**src/rtl/seg_scan_pkg.sv**
```systemverilog
// Shared definitions for the multiplexed 7-segment scan driver.
//
// Contents:
//   SEG_BLANK        all segments off
//   SEG_0 .. SEG_9   segment patterns, bit0 = seg1 (top) ... bit6 = seg7 (middle)
//   ST_BLANK/ST_SHOW legacy-compatible state encodings
//   state_e          scan FSM state type {BLANK, SHOW}
package seg_scan_pkg;

   localparam logic [6:0] SEG_BLANK = 7'b0000000;

   localparam logic [6:0] SEG_0 = 7'b0111111;
   localparam logic [6:0] SEG_1 = 7'b0000110;
   localparam logic [6:0] SEG_2 = 7'b1011011;
   localparam logic [6:0] SEG_3 = 7'b1001111;
   localparam logic [6:0] SEG_4 = 7'b1100110;
   localparam logic [6:0] SEG_5 = 7'b1101101;
   localparam logic [6:0] SEG_6 = 7'b1111100;
   localparam logic [6:0] SEG_7 = 7'b0000111;
   localparam logic [6:0] SEG_8 = 7'b1111111;
   localparam logic [6:0] SEG_9 = 7'b1100111;

   localparam logic [0:0] ST_BLANK = 1'b0;
   localparam logic [0:0] ST_SHOW  = 1'b1;

   typedef enum logic [0:0] {
      BLANK = ST_BLANK,
      SHOW  = ST_SHOW
   } state_e;

endpackage

```
**src/rtl/seg_scan_driver_if.sv**
```systemverilog
// Load channel of the 7-segment scan driver: a packed BCD word offered
// over a valid/ready handshake.
//
// Signals:
//   digits_in   packed BCD, digit i = digits_in[4i+3:4i], digit 0 least significant
//   load_valid  digits_in is valid this cycle (producer)
//   load_ready  driver can accept a word (consumer)
// Modports: master = producer of words, slave = the scan driver.
interface seg_scan_driver_if #(
   parameter int NUM_DIGITS = 4
);

   logic [4*NUM_DIGITS-1:0] digits_in;
   logic                    load_valid;
   logic                    load_ready;

   modport master (
      output digits_in,
      output load_valid,
      input  load_ready
   );

   modport slave (
      input  digits_in,
      input  load_valid,
      output load_ready
   );

endinterface

```
**src/rtl/seg_decode.sv**
```systemverilog
// BCD digit to 7-segment pattern lookup (purely combinational).
//
// Ports:
//   bcd  in   4-bit digit value
//   seg  out  7-bit segment pattern, bit0 = top ... bit6 = middle, active-high;
//             codes 10..15 decode to all-off
module seg_decode
   import seg_scan_pkg::*;
(
   input  logic [3:0] bcd,
   output logic [6:0] seg
);

   always_comb begin
      seg = SEG_BLANK;
      case (bcd)
         4'd0:    seg = SEG_0;
         4'd1:    seg = SEG_1;
         4'd2:    seg = SEG_2;
         4'd3:    seg = SEG_3;
         4'd4:    seg = SEG_4;
         4'd5:    seg = SEG_5;
         4'd6:    seg = SEG_6;
         4'd7:    seg = SEG_7;
         4'd8:    seg = SEG_8;
         4'd9:    seg = SEG_9;
         default: seg = SEG_BLANK;
      endcase
   end

endmodule

```
**src/rtl/seg_scan_driver.sv**
```systemverilog
// Multiplexed common-segment 7-segment display driver.
//
// Scans one digit at a time: each visit is BLANK_CYCLES of all-off gap
// (anti-ghosting) followed by DWELL_CYCLES with that digit enabled. A
// word accepted over the load channel is held in a pending register and
// only copied to the display register at a frame boundary, so a frame is
// never drawn from two different words.
//
// Ports:
//   clk         system clock, rising edge
//   reset_n     asynchronous active-low reset
//   load_if     load channel (slave modport): digits_in, load_valid, load_ready
//   segments    segment drive, bit0 = top ... bit6 = middle, active-high
//   digit_en    one-hot-or-zero digit select, active-high
//   frame_done  one-cycle pulse after the last digit's dwell
//   io_oeb      pad output enables, all 0 (every pad is an output)
//
// Build option: define LEADING_ZERO_BLANK_EN to blank leading zero digits
// (digit 0 is always shown).
module seg_scan_driver
   import seg_scan_pkg::*;
#(
   parameter int NUM_DIGITS   = 4,
   parameter int DWELL_CYCLES = 100,
   parameter int BLANK_CYCLES = 4,
   parameter int CNT_W        = 16
) (
   input  logic                    clk,
   input  logic                    reset_n,
   seg_scan_driver_if.slave        load_if,
   output logic [6:0]              segments,
   output logic [NUM_DIGITS-1:0]   digit_en,
   output logic                    frame_done,
   output logic [6+NUM_DIGITS:0]   io_oeb
);

   localparam int                IDX_W      = $clog2(NUM_DIGITS);
   localparam int                WORD_W     = 4 * NUM_DIGITS;
   localparam logic [CNT_W-1:0]  BLANK_LAST = CNT_W'(BLANK_CYCLES - 1);
   localparam logic [CNT_W-1:0]  DWELL_LAST = CNT_W'(DWELL_CYCLES - 1);
   localparam logic [IDX_W-1:0]  IDX_LAST   = IDX_W'(NUM_DIGITS - 1);

   // True when digit idx is a leading zero: idx > 0 and it and every more
   // significant digit are zero.
   function automatic logic lead_zero(input logic [WORD_W-1:0] word,
                                      input logic [IDX_W-1:0]  idx);
      logic upper_nz;
      upper_nz = 1'b0;
      for (int j = 0; j < NUM_DIGITS; j++) begin
         if ((IDX_W'(j) >= idx) && (word[4*j +: 4] != 4'h0))
            upper_nz = 1'b1;
      end
      return (idx != '0) && !upper_nz;
   endfunction

   state_e              state_q, state_d;
   logic [CNT_W-1:0]    cnt_q, cnt_d;
   logic [IDX_W-1:0]    idx_q, idx_d;
   logic                frame_end;

   logic [WORD_W-1:0]   disp_q;
   logic [WORD_W-1:0]   pend_q;
   logic                pend_vld_q;
   logic                xfer;

   logic [3:0]          cur_digit;
   logic [6:0]          cur_seg;
   logic                lz_blank;

   logic [6:0]             segments_p1;
   logic [NUM_DIGITS-1:0]  digit_en_p1;
   logic                   frame_done_p1;

   assign load_if.load_ready = ~pend_vld_q;
   assign xfer               = load_if.load_valid & ~pend_vld_q;

   always_comb begin
      state_d   = state_q;
      cnt_d     = cnt_q + 1'b1;
      idx_d     = idx_q;
      frame_end = 1'b0;
      case (state_q)
         BLANK: begin
            if (cnt_q == BLANK_LAST) begin
               state_d = SHOW;
               cnt_d   = '0;
            end
         end
         SHOW: begin
            if (cnt_q == DWELL_LAST) begin
               state_d   = BLANK;
               cnt_d     = '0;
               idx_d     = (idx_q == IDX_LAST) ? '0 : idx_q + 1'b1;
               frame_end = (idx_q == IDX_LAST);
            end
         end
         default: begin
            state_d = BLANK;
            cnt_d   = '0;
         end
      endcase
   end

   always_ff @(posedge clk or negedge reset_n) begin
      if (!reset_n) begin
         state_q <= BLANK;
         cnt_q   <= '0;
         idx_q   <= '0;
      end else begin
         state_q <= state_d;
         cnt_q   <= cnt_d;
         idx_q   <= idx_d;
      end
   end

   // A word arriving exactly on the boundary with nothing pending skips
   // the pending register and goes straight to the display.
   always_ff @(posedge clk or negedge reset_n) begin
      if (!reset_n) begin
         disp_q     <= '0;
         pend_q     <= '0;
         pend_vld_q <= 1'b0;
      end else if (frame_end) begin
         if (pend_vld_q) begin
            disp_q     <= pend_q;
            pend_vld_q <= 1'b0;
         end else if (xfer) begin
            disp_q <= load_if.digits_in;
         end
      end else if (xfer) begin
         pend_q     <= load_if.digits_in;
         pend_vld_q <= 1'b1;
      end
   end

   // idx only advances on entry to BLANK and disp only changes at the
   // frame boundary, so the current idx/disp already describe the next
   // SHOW cycle.
   always_comb begin
      cur_digit = 4'h0;
      for (int j = 0; j < NUM_DIGITS; j++) begin
         if (idx_q == IDX_W'(j))
            cur_digit = disp_q[4*j +: 4];
      end
   end

   seg_decode u_decode (
      .bcd (cur_digit),
      .seg (cur_seg)
   );

`ifdef LEADING_ZERO_BLANK_EN
   assign lz_blank = lead_zero(disp_q, idx_q);
`else
   assign lz_blank = 1'b0;
`endif

   // ---- stage p1: registered pad drive, computed from the next state so
   //      the outputs match the state held during the same cycle ----
   always_ff @(posedge clk or negedge reset_n) begin
      if (!reset_n) begin
         segments_p1   <= SEG_BLANK;
         digit_en_p1   <= '0;
         frame_done_p1 <= 1'b0;
      end else begin
         segments_p1   <= (state_d == SHOW && !lz_blank) ? cur_seg : SEG_BLANK;
         digit_en_p1   <= (state_d == SHOW) ? (NUM_DIGITS'(1) << idx_q) : '0;
         frame_done_p1 <= frame_end;
      end
   end

   assign segments   = segments_p1;
   assign digit_en   = digit_en_p1;
   assign frame_done = frame_done_p1;
   assign io_oeb     = '0;

endmodule
```
**src/flat_wrapper.sv**
```systemverilog
// flat-port wrapper written by rule: the top's interface ports become plain ports
module seg_scan_driver_flat import seg_scan_pkg::*;
#(
   parameter int NUM_DIGITS   = 4,
   parameter int DWELL_CYCLES = 100,
   parameter int BLANK_CYCLES = 4,
   parameter int CNT_W        = 16
)
  (clk, reset_n, segments, digit_en, frame_done, io_oeb, load_if_digits_in, load_if_load_valid, load_if_load_ready);
  seg_scan_driver_if #(.NUM_DIGITS(NUM_DIGITS)) load_if_i ();
  input  logic clk;
  input  logic reset_n;
  output logic [6:0] segments;
  output logic [NUM_DIGITS-1:0] digit_en;
  output logic frame_done;
  output logic [6+NUM_DIGITS:0] io_oeb;
  input wire logic [$bits(load_if_i.digits_in)-1:0] load_if_digits_in;
  input wire logic [$bits(load_if_i.load_valid)-1:0] load_if_load_valid;
  output wire logic [$bits(load_if_i.load_ready)-1:0] load_if_load_ready;
  assign load_if_i.digits_in = load_if_digits_in;
  assign load_if_i.load_valid = load_if_load_valid;
  assign load_if_load_ready = load_if_i.load_ready;
  seg_scan_driver #(.NUM_DIGITS(NUM_DIGITS), .DWELL_CYCLES(DWELL_CYCLES), .BLANK_CYCLES(BLANK_CYCLES), .CNT_W(CNT_W)) u_core (.clk(clk), .reset_n(reset_n), .load_if(load_if_i), .segments(segments), .digit_en(digit_en), .frame_done(frame_done), .io_oeb(io_oeb));
endmodule
```
**config.mk**
```make
export PLATFORM = ihp-sg13g2
export DESIGN_NAME = seg_scan_driver_flat
export DESIGN_NICKNAME = d
export VERILOG_FILES = /design/src/rtl/seg_scan_pkg.sv /design/src/rtl/seg_scan_driver_if.sv /design/src/rtl/seg_decode.sv /design/src/rtl/seg_scan_driver.sv /design/src/flat_wrapper.sv
export SDC_FILE = /design/constraint.sdc
export NUM_CORES = 1
export LEC_CHECK = 0
export ABC_AREA = 1
export BUFFER_PORTS_ARGS = -buffer_cell sg13g2_buf_4
export CORE_ASPECT_RATIO = 1.4
export CORE_UTILIZATION = 35
export DETAILED_ROUTE_END_ITERATION = 7
export PLACE_DENSITY = 0.54
export SKIP_CTS_REPAIR_TIMING = 1
export SYNTH_ARGS = -nofsm -noshare
export SYNTH_HDL_FRONTEND = slang
export SYNTH_SLANG_ARGS = --single-unit
export TNS_END_PERCENT = 100
```
**constraint.sdc**
```tcl
create_clock -name clk -period 1.3 [get_ports clk]
set_clock_uncertainty 0.1 [all_clocks]
set_input_delay 0.13 -clock clk [delete_from_list [all_inputs] [get_ports clk]]
set_output_delay 0.13 -clock clk [all_outputs]
set_load 0.005 [all_outputs]
```
==> run summary, run 1 <==
largest cells by area after synthesis = dfrbpq_1 59%, o21ai_1 9.9%, nand2_1 9.8%
max capacitance violation total = 0
Iter 0 DRT Violations = 95
first-pass GRT wire length = 14990 um
die footprint = 25180 um2
Fillers = 850
Worst setup EP type = flop
WL final = 9482 um
violated checks = fanout limit, setup timing
number of tap instances = 0
syn_area_per_cell = 16.03 um2
worst-path fanout max = 8
Synth Cell Area = 5322 um2
CTS HTree Levels = 4
crit-path cells = nand4_1 > nor3_2 > nand2_2 > nor2b_2 > nand2_2 > inv_2 > o21ai_1 > buf_8 > buf_16 > o21ai_1
cts bufs inserted = 17
startpoint types = flop
Post-DP HPWL = 6967 um
Area Growth Syn to Fin = 48.82%
DR vias = 2433
Slowest-stage cell, CP = dfrbpq_2
Critical Path RT = 1.35 ns
CTS tree = built
synthesis warning total = 1
LEAKAGE = 0.4958 uW
Max-slew headroom = 90.41%
Most used DFF post-synth = dfrbpq_1
GRT Overall Usage = 5.317%
WHS = 0.1616 ns
area post-placement = 6283 um2
synthesized instance count = 332
port buffer count = 31
Least-Margin Pin Slew = 0.2404 ns
status = complete, but fails checks
most numerous cell in the Yosys netlist = nand2_1
DIE HEIGHT = 180.9 um
largest net degree at the start of global routing = 17
Slew Limit Fails = 0
Max Buffers Root-to-Sink = 2
final worst setup slack = -0.07609 ns
placed cell count = 424
final net count = 491
Sink Count = 64
share of layout cells above drive strength 1 = 27.22%
Synth top area share = 58.92%
final setup fails = 35
chip width = 139.2 um
Worst-path clk slew = 0.03 ns
synth cell count leaders = 72 x nand2_1, 64 x dfrbpq_1, 58 x o21ai_1
core region area = 14890 um2
min cycle time layout = 1.376 ns
CTS Root Cell = buf_8
Final period util = 105.9%
initial antenna violation count = 0
DR DRC count = 0
Starting Density = 35.73%
Final TNS setup = -1.310 ns
Arrival @ worst endpoint = 1.43 ns
Setup CP Type = flop to flop
total gr overflow = 0
Core Rows = 38
Routed Antenna Nets = 0
pins over their fanout limit = 1
area leader, netlist = dfrbpq_1
Pre-antenna DRT Iters = 4
vias in the first global route = 2536
final core utilization = 53.18%
routed len/inst = 19.55 um
Yosys cell types = 23
clock latency on the worst-skew pair = 0.29 ns
final hold violations = 0
Highest Clock Rate = 0.7267 GHz
Final Instance Area = 7920 um2
vias per inst = 5.016
Yosys reg bits = 64
sequential area share after synthesis = 58.92%
pwr/cell area = 685.5 nW/um2
I/O pins = 43
GPL Wtd Cong = 0.4924
final non-filler cell total = 485
antenna cells = 0
RSZ-0062 raised after global routing = true
Worst VDD drop = 5.596 mV
Worst Hold Class = flop to flop
Worst path max stage delay = 0.20 ns
-- logic make-up after synthesis --
logic type | synth area share (%)
and+or+nand+nor | 18.28
xor gates and xnor gates | 2.728
AOI/OAI and AO/OA | 11.69
buffers and inverters | 8.251
other | 0.1364
DFF | 58.92
-- flip-flops by register name, indices dropped and copies added (netlist names) --
register and count:
u_core.cnt_q 16, u_core.disp_q 16, u_core.pend_q 16, u_core.segments 7, u_core.digit_en 4, u_core.idx_q 2
u_core.frame_done 1, u_core.pend_vld_q 1, u_core.state_q 1
-- cell usage in the layout, fill, tap and decap left out, drive strengths merged --
cell type | Yosys | layout
a21oi | 7 | 7
inv | 47 | 47
buf | 22 | 147
nand2 | 73 | 73
xor2 | 2 | 2
and3 | 2 | 2
tielo | 1 | 11
nand3 | 4 | 4
nor4 | 2 | 2
nand4 | 3 | 3
a22oi | 3 | 3
nand3b | 1 | 1
o21ai | 58 | 58
xnor2 | 8 | 8
dlygate4sd3 | 0 | 18
nor2b | 9 | 9
dfrbpq | 64 | 64
nor2 | 18 | 18
nor3 | 8 | 8
-- final timing paths --
path                                      start                  to  slack (ns)  depth (start not counted)
worst max-delay path            u_core.cnt_q[0]    u_core.disp_q[4]       -0.08                         10
worst min-delay path            u_core.cnt_q[0]     u_core.cnt_q[0]        0.16                          1
worst max register to register  u_core.cnt_q[0]    u_core.disp_q[4]       -0.08                         10
worst min register to register  u_core.cnt_q[0]     u_core.cnt_q[0]        0.16                          1
max in group asynchronous               reset_n     u_core.cnt_q[7]        0.39                          4
min in group asynchronous               reset_n  u_core.segments[3]        0.33                          2
-- critical path: cells and delay by family, from the launching register on --
kind | cells | cell delay [ns]
DFF | 1 | 0.20
AOI/OAI and AO/OA | 2 | 0.16
buffers and inverters | 3 | 0.26
and+or+nand+nor | 5 | 0.54
-- where the power goes --
part	switching (uW)	internal [uW]
Clock	737	1970
Sequential	0	2610
Combinational	50.3	64.0
-- area by class of cell --
class / instances / area, um2 / area share, %
Multi-Input combinational cell: 198 / 1925 / 24.31
Sequential cell: 64 / 3143 / 39.68
Timing Repair Buffer: 133 / 1640 / 20.71
Clock buffer: 32 / 858.2 / 10.84
Tie cell: 11 / 79.83 / 1.008
Inverter: 47 / 274.0 / 3.459
-- through the flow --
stage	setup slack, ns	total power (uW)
finish	-0.07609	5429
global route	-0.1839	5583
CTS	-0.08741	5447
detailed placement	-0.06968	2711
global placement	-0.02025	2711
floorplan	-0.08841	2651
-- metal layers --
layer / global-route usage [%] / routed length [um]
Metal2: 13.41 / 5547
Metal3: 8.285 / 3703
Metal4: 0.1824 / 231
Metal5: 0 / 0
(Power assumes the default switching activity.)
==> inputs of run 2 (changes only) <==
SYNTH_HIERARCHICAL = 1   (was unset)
==> run summary, run 2 <==
total gr overflow = 0 (unchanged)
Iter 0 DRT Violations = 104 (+9.5%)
DIE HEIGHT = 182.1 um (+0.68%)
Pre-antenna DRT Iters = 4 (unchanged)
Synth Cell Area = 5412 um2 (+1.7%)
GRT Overall Usage = 5.554% (+0.24 points)
Regs by FF count = u_core/cnt_q x16, u_core/disp_q x16, u_core/pend_q x16
Arrival @ worst endpoint = 1.48 ns (+0.05 ns)
Slowest-stage cell, CP = dfrbpq_2
Highest Clock Rate = 0.7086 GHz (-2.5%)
synthesis warning total = 5 (+4)
CTS Root Cell = buf_8
startpoint types = flop
Worst Hold Class = input port to flop
DR DRC count = 0 (unchanged)
status = complete, but fails checks
routed len/inst = 20.37 um (+4.2%)
first-pass GRT wire length = 15670 um (+4.5%)
max capacitance violation total = 0 (unchanged)
Sink Count = 64 (unchanged)
initial antenna violation count = 0 (unchanged)
Starting Density = 36.01% (+0.28 points)
Slew Limit Fails = 0 (unchanged)
worst-path fanout max = 8 (unchanged)
Yosys cell types = 25 (+8.7%)
I/O pins = 43 (unchanged)
core region area = 15030 um2 (+0.93%)
Worst path max stage delay = 0.18 ns (-0.02 ns)
pins over their fanout limit = 1 (unchanged)
final setup fails = 35 (unchanged)
P_sw = 795.6 uW (+1.0%)
most frequent cells in the layout = 84 x buf_1, 58 x dfrbpq_1, 38 x nand2_1
Worst setup EP type = flop
Most used DFF post-synth = dfrbpq_1
Critical Path RT = 1.37 ns (+0.02 ns)
Area Growth Syn to Fin = 46.23%
synth cell count leaders = 64 x dfrbpq_1, 49 x nand2_1, 36 x o21ai_1
sequential area share after synthesis = 57.93% (-0.99 points)
GPL Wtd Cong = 0.4877 (-0.95%)
Core Rows = 38 (unchanged)
area leader, netlist = dfrbpq_1
Flop pwr share = 47.9% (-0.2 points)
Post-DP HPWL = 7330 um (+5.2%)
synthesized instance count = 321 (-3.3%)
port buffer count = 31 (unchanged)
min cycle time layout = 1.411 ns (+0.03512 ns)
Placement Setup Slack = -0.08709 ns (-0.01741 ns)
RSZ-0062 raised after global routing = true
DR vias = 2498 (+2.7%)
most numerous cell in the Yosys netlist = dfrbpq_1
final worst setup slack = -0.1112 ns (-0.03512 ns)
largest net degree at the start of global routing = 17 (unchanged)
Least-Margin Pin Slew = 0.2150 ns (-0.02537 ns)
Setup CP Type = flop to flop
Int Power = 4658 uW (+0.36%)
LEAKAGE = 0.5058 uW (+2.0%)
Crit path max-delay family = simple AND/OR/NAND/NOR gates
WHS = -0.05610 ns (-0.2177 ns)
Yosys reg bits = 64 (unchanged)
CTS tree = built
Max Buffers Root-to-Sink = 2 (unchanged)
die footprint = 25520 um2 (+1.3%)
Sw Ratio = 14.59% (+0.081 points)
vias per inst = 5.204 (+3.7%)
final net count = 486 (-1.0%)
clock share of power = 49.3% (-0.5 points)
Routed Antenna Nets = 0 (unchanged)
number of tap instances = 0 (unchanged)
share of layout cells above drive strength 1 = 23.13% (-4.1 points)
crit-path cells = nor2_2 > nand3_1 > nor4_2 > nand3_1 > nor2_2 > inv_2 > a21oi_2 > buf_8 > mux2_1
largest cells by area after synthesis = dfrbpq_1 58%, nand2_1 6.6%, o21ai_1 6.0%
Final period util = 108.6% (+2.7 points)
Final TNS setup = -3.020 ns (-1.709 ns)
Synth top area share = 57.93% (-0.99 points)
commonest non-fill, non-tap cell in the layout = buf_1
antenna cells = 0 (unchanged)
Worst-path clk slew = 0.03 ns (about the same)
clock latency on the worst-skew pair = 0.30 ns (about the same)
cts bufs inserted = 17 (unchanged)
Max-slew headroom = 91.42% (+1.0 points)
Register-to-Register Setup Slack = -0.11 ns (-0.04 ns)
final hold violations = 1 (+1)
vias in the first global route = 2553 (+0.67%)
syn_area_per_cell = 16.86 um2 (+5.2%)
Gate power share = 2.8% (+0.7 points)
Worst VDD drop = 9.833 mV (+76%)
WL final = 9778 um (+3.1%)
violated checks = hold timing, fanout limit, setup timing
Crit path buffers/inverters = 2 (-1)
pwr/cell area = 689.1 nW/um2 (+0.52%)
CTS HTree Levels = 4 (unchanged)
chip width = 140.1 um (+0.64%)
==> run 2: cell count changes in the layout (fill, tap and decap cells not counted), moves of 4 or more <==
cell,before,now
nand2_1,44,38
nand3_1,4,13
mux2_1,0,14
buf_1,77,84
nor2_1,10,14
inv_1,39,30
nand2_2,29,12
nor2b_1,6,15
a21oi_1,3,12
o21ai_1,58,36
==> run 2: final timing paths <==
kind | depth (start not counted) | end | start
setup / recovery | 9 | u_core/disp_q[12] | u_core/cnt_q[10]
hold / removal | 3 | u_core/pend_q[6] | load_if_digits_in[6]
hold reg to reg | 2 | u_core/pend_q[11] | u_core/pend_q[11]
setup reg to reg | 9 | u_core/disp_q[12] | u_core/cnt_q[10]
max in group asynchronous | 4 | u_core/segments[0] | reset_n
min in group asynchronous | 2 | u_core/idx_q[0] | reset_n
==> run 2: tightest hold or removal path, cell delays in order <==
cell and delay (ns):
buf_4 0.06, inv_1 0.05, o21ai_1 0.07
==> run 2: area by class of cell <==
| cell class | count | area [um2] |
|---|---|---|
| clock buffers | 32 | 858.2 |
| fillers | 843 | 7116 |
| inverters | 37 | 217.7 |
| multi-input cells | 198 | 2012 |
| flip-flops and latches | 64 | 3146 |
| tie cells | 11 | 79.83 |
| repair buffers | 138 | 1600 |
==> run 2: per-stage QoR <==
stage,total power (uW),area [um2],cells,hold slack (ns),util (%)
after detailed placement,2748,6481,422,0.1792,43.12
final,5454,7914,480,-0.05610,52.66
after global routing,5607,7914,480,-0.05180,52.66
after floorplan,2669,5494,331,0.1270,-
after global placement,2747,6481,422,0.1749,43.12
after CTS,5470,7339,454,-0.09507,48.83
==> run 2: power groups by stage <==
stage	combinational [uW]	clock, uW	sequential [uW]
finish	151	2690	2610
global route	167	2830	2610
global placement	116	0	2630
CTS	118	2740	2610
detailed placement	117	0	2630
floorplan	39.2	0	2630
==> run 2: cell families after synthesis <==
family / synth area share (%)
AO/OA/AOI/OAI: 9.652
XOR/XNOR: 2.414
buffers and inverters: 6.705
flip-flops: 57.93
multiplexers: 4.693
other: 0.1341
AND/OR/NAND/NOR: 18.47
==> run 2: per-layer routing <==
layer | track usage, % | wire, um | part of all wire [%] | vias to the layer above
Metal2 | 14.99 | 5868 | 60 | 1071
Metal3 | 8.021 | 3791 | 39 | 31
Metal4 | 0 | 119 | 1.2 | 0
Metal1 | - | - | - | 1396
Metal5 | 0 | 0 | 0 | -
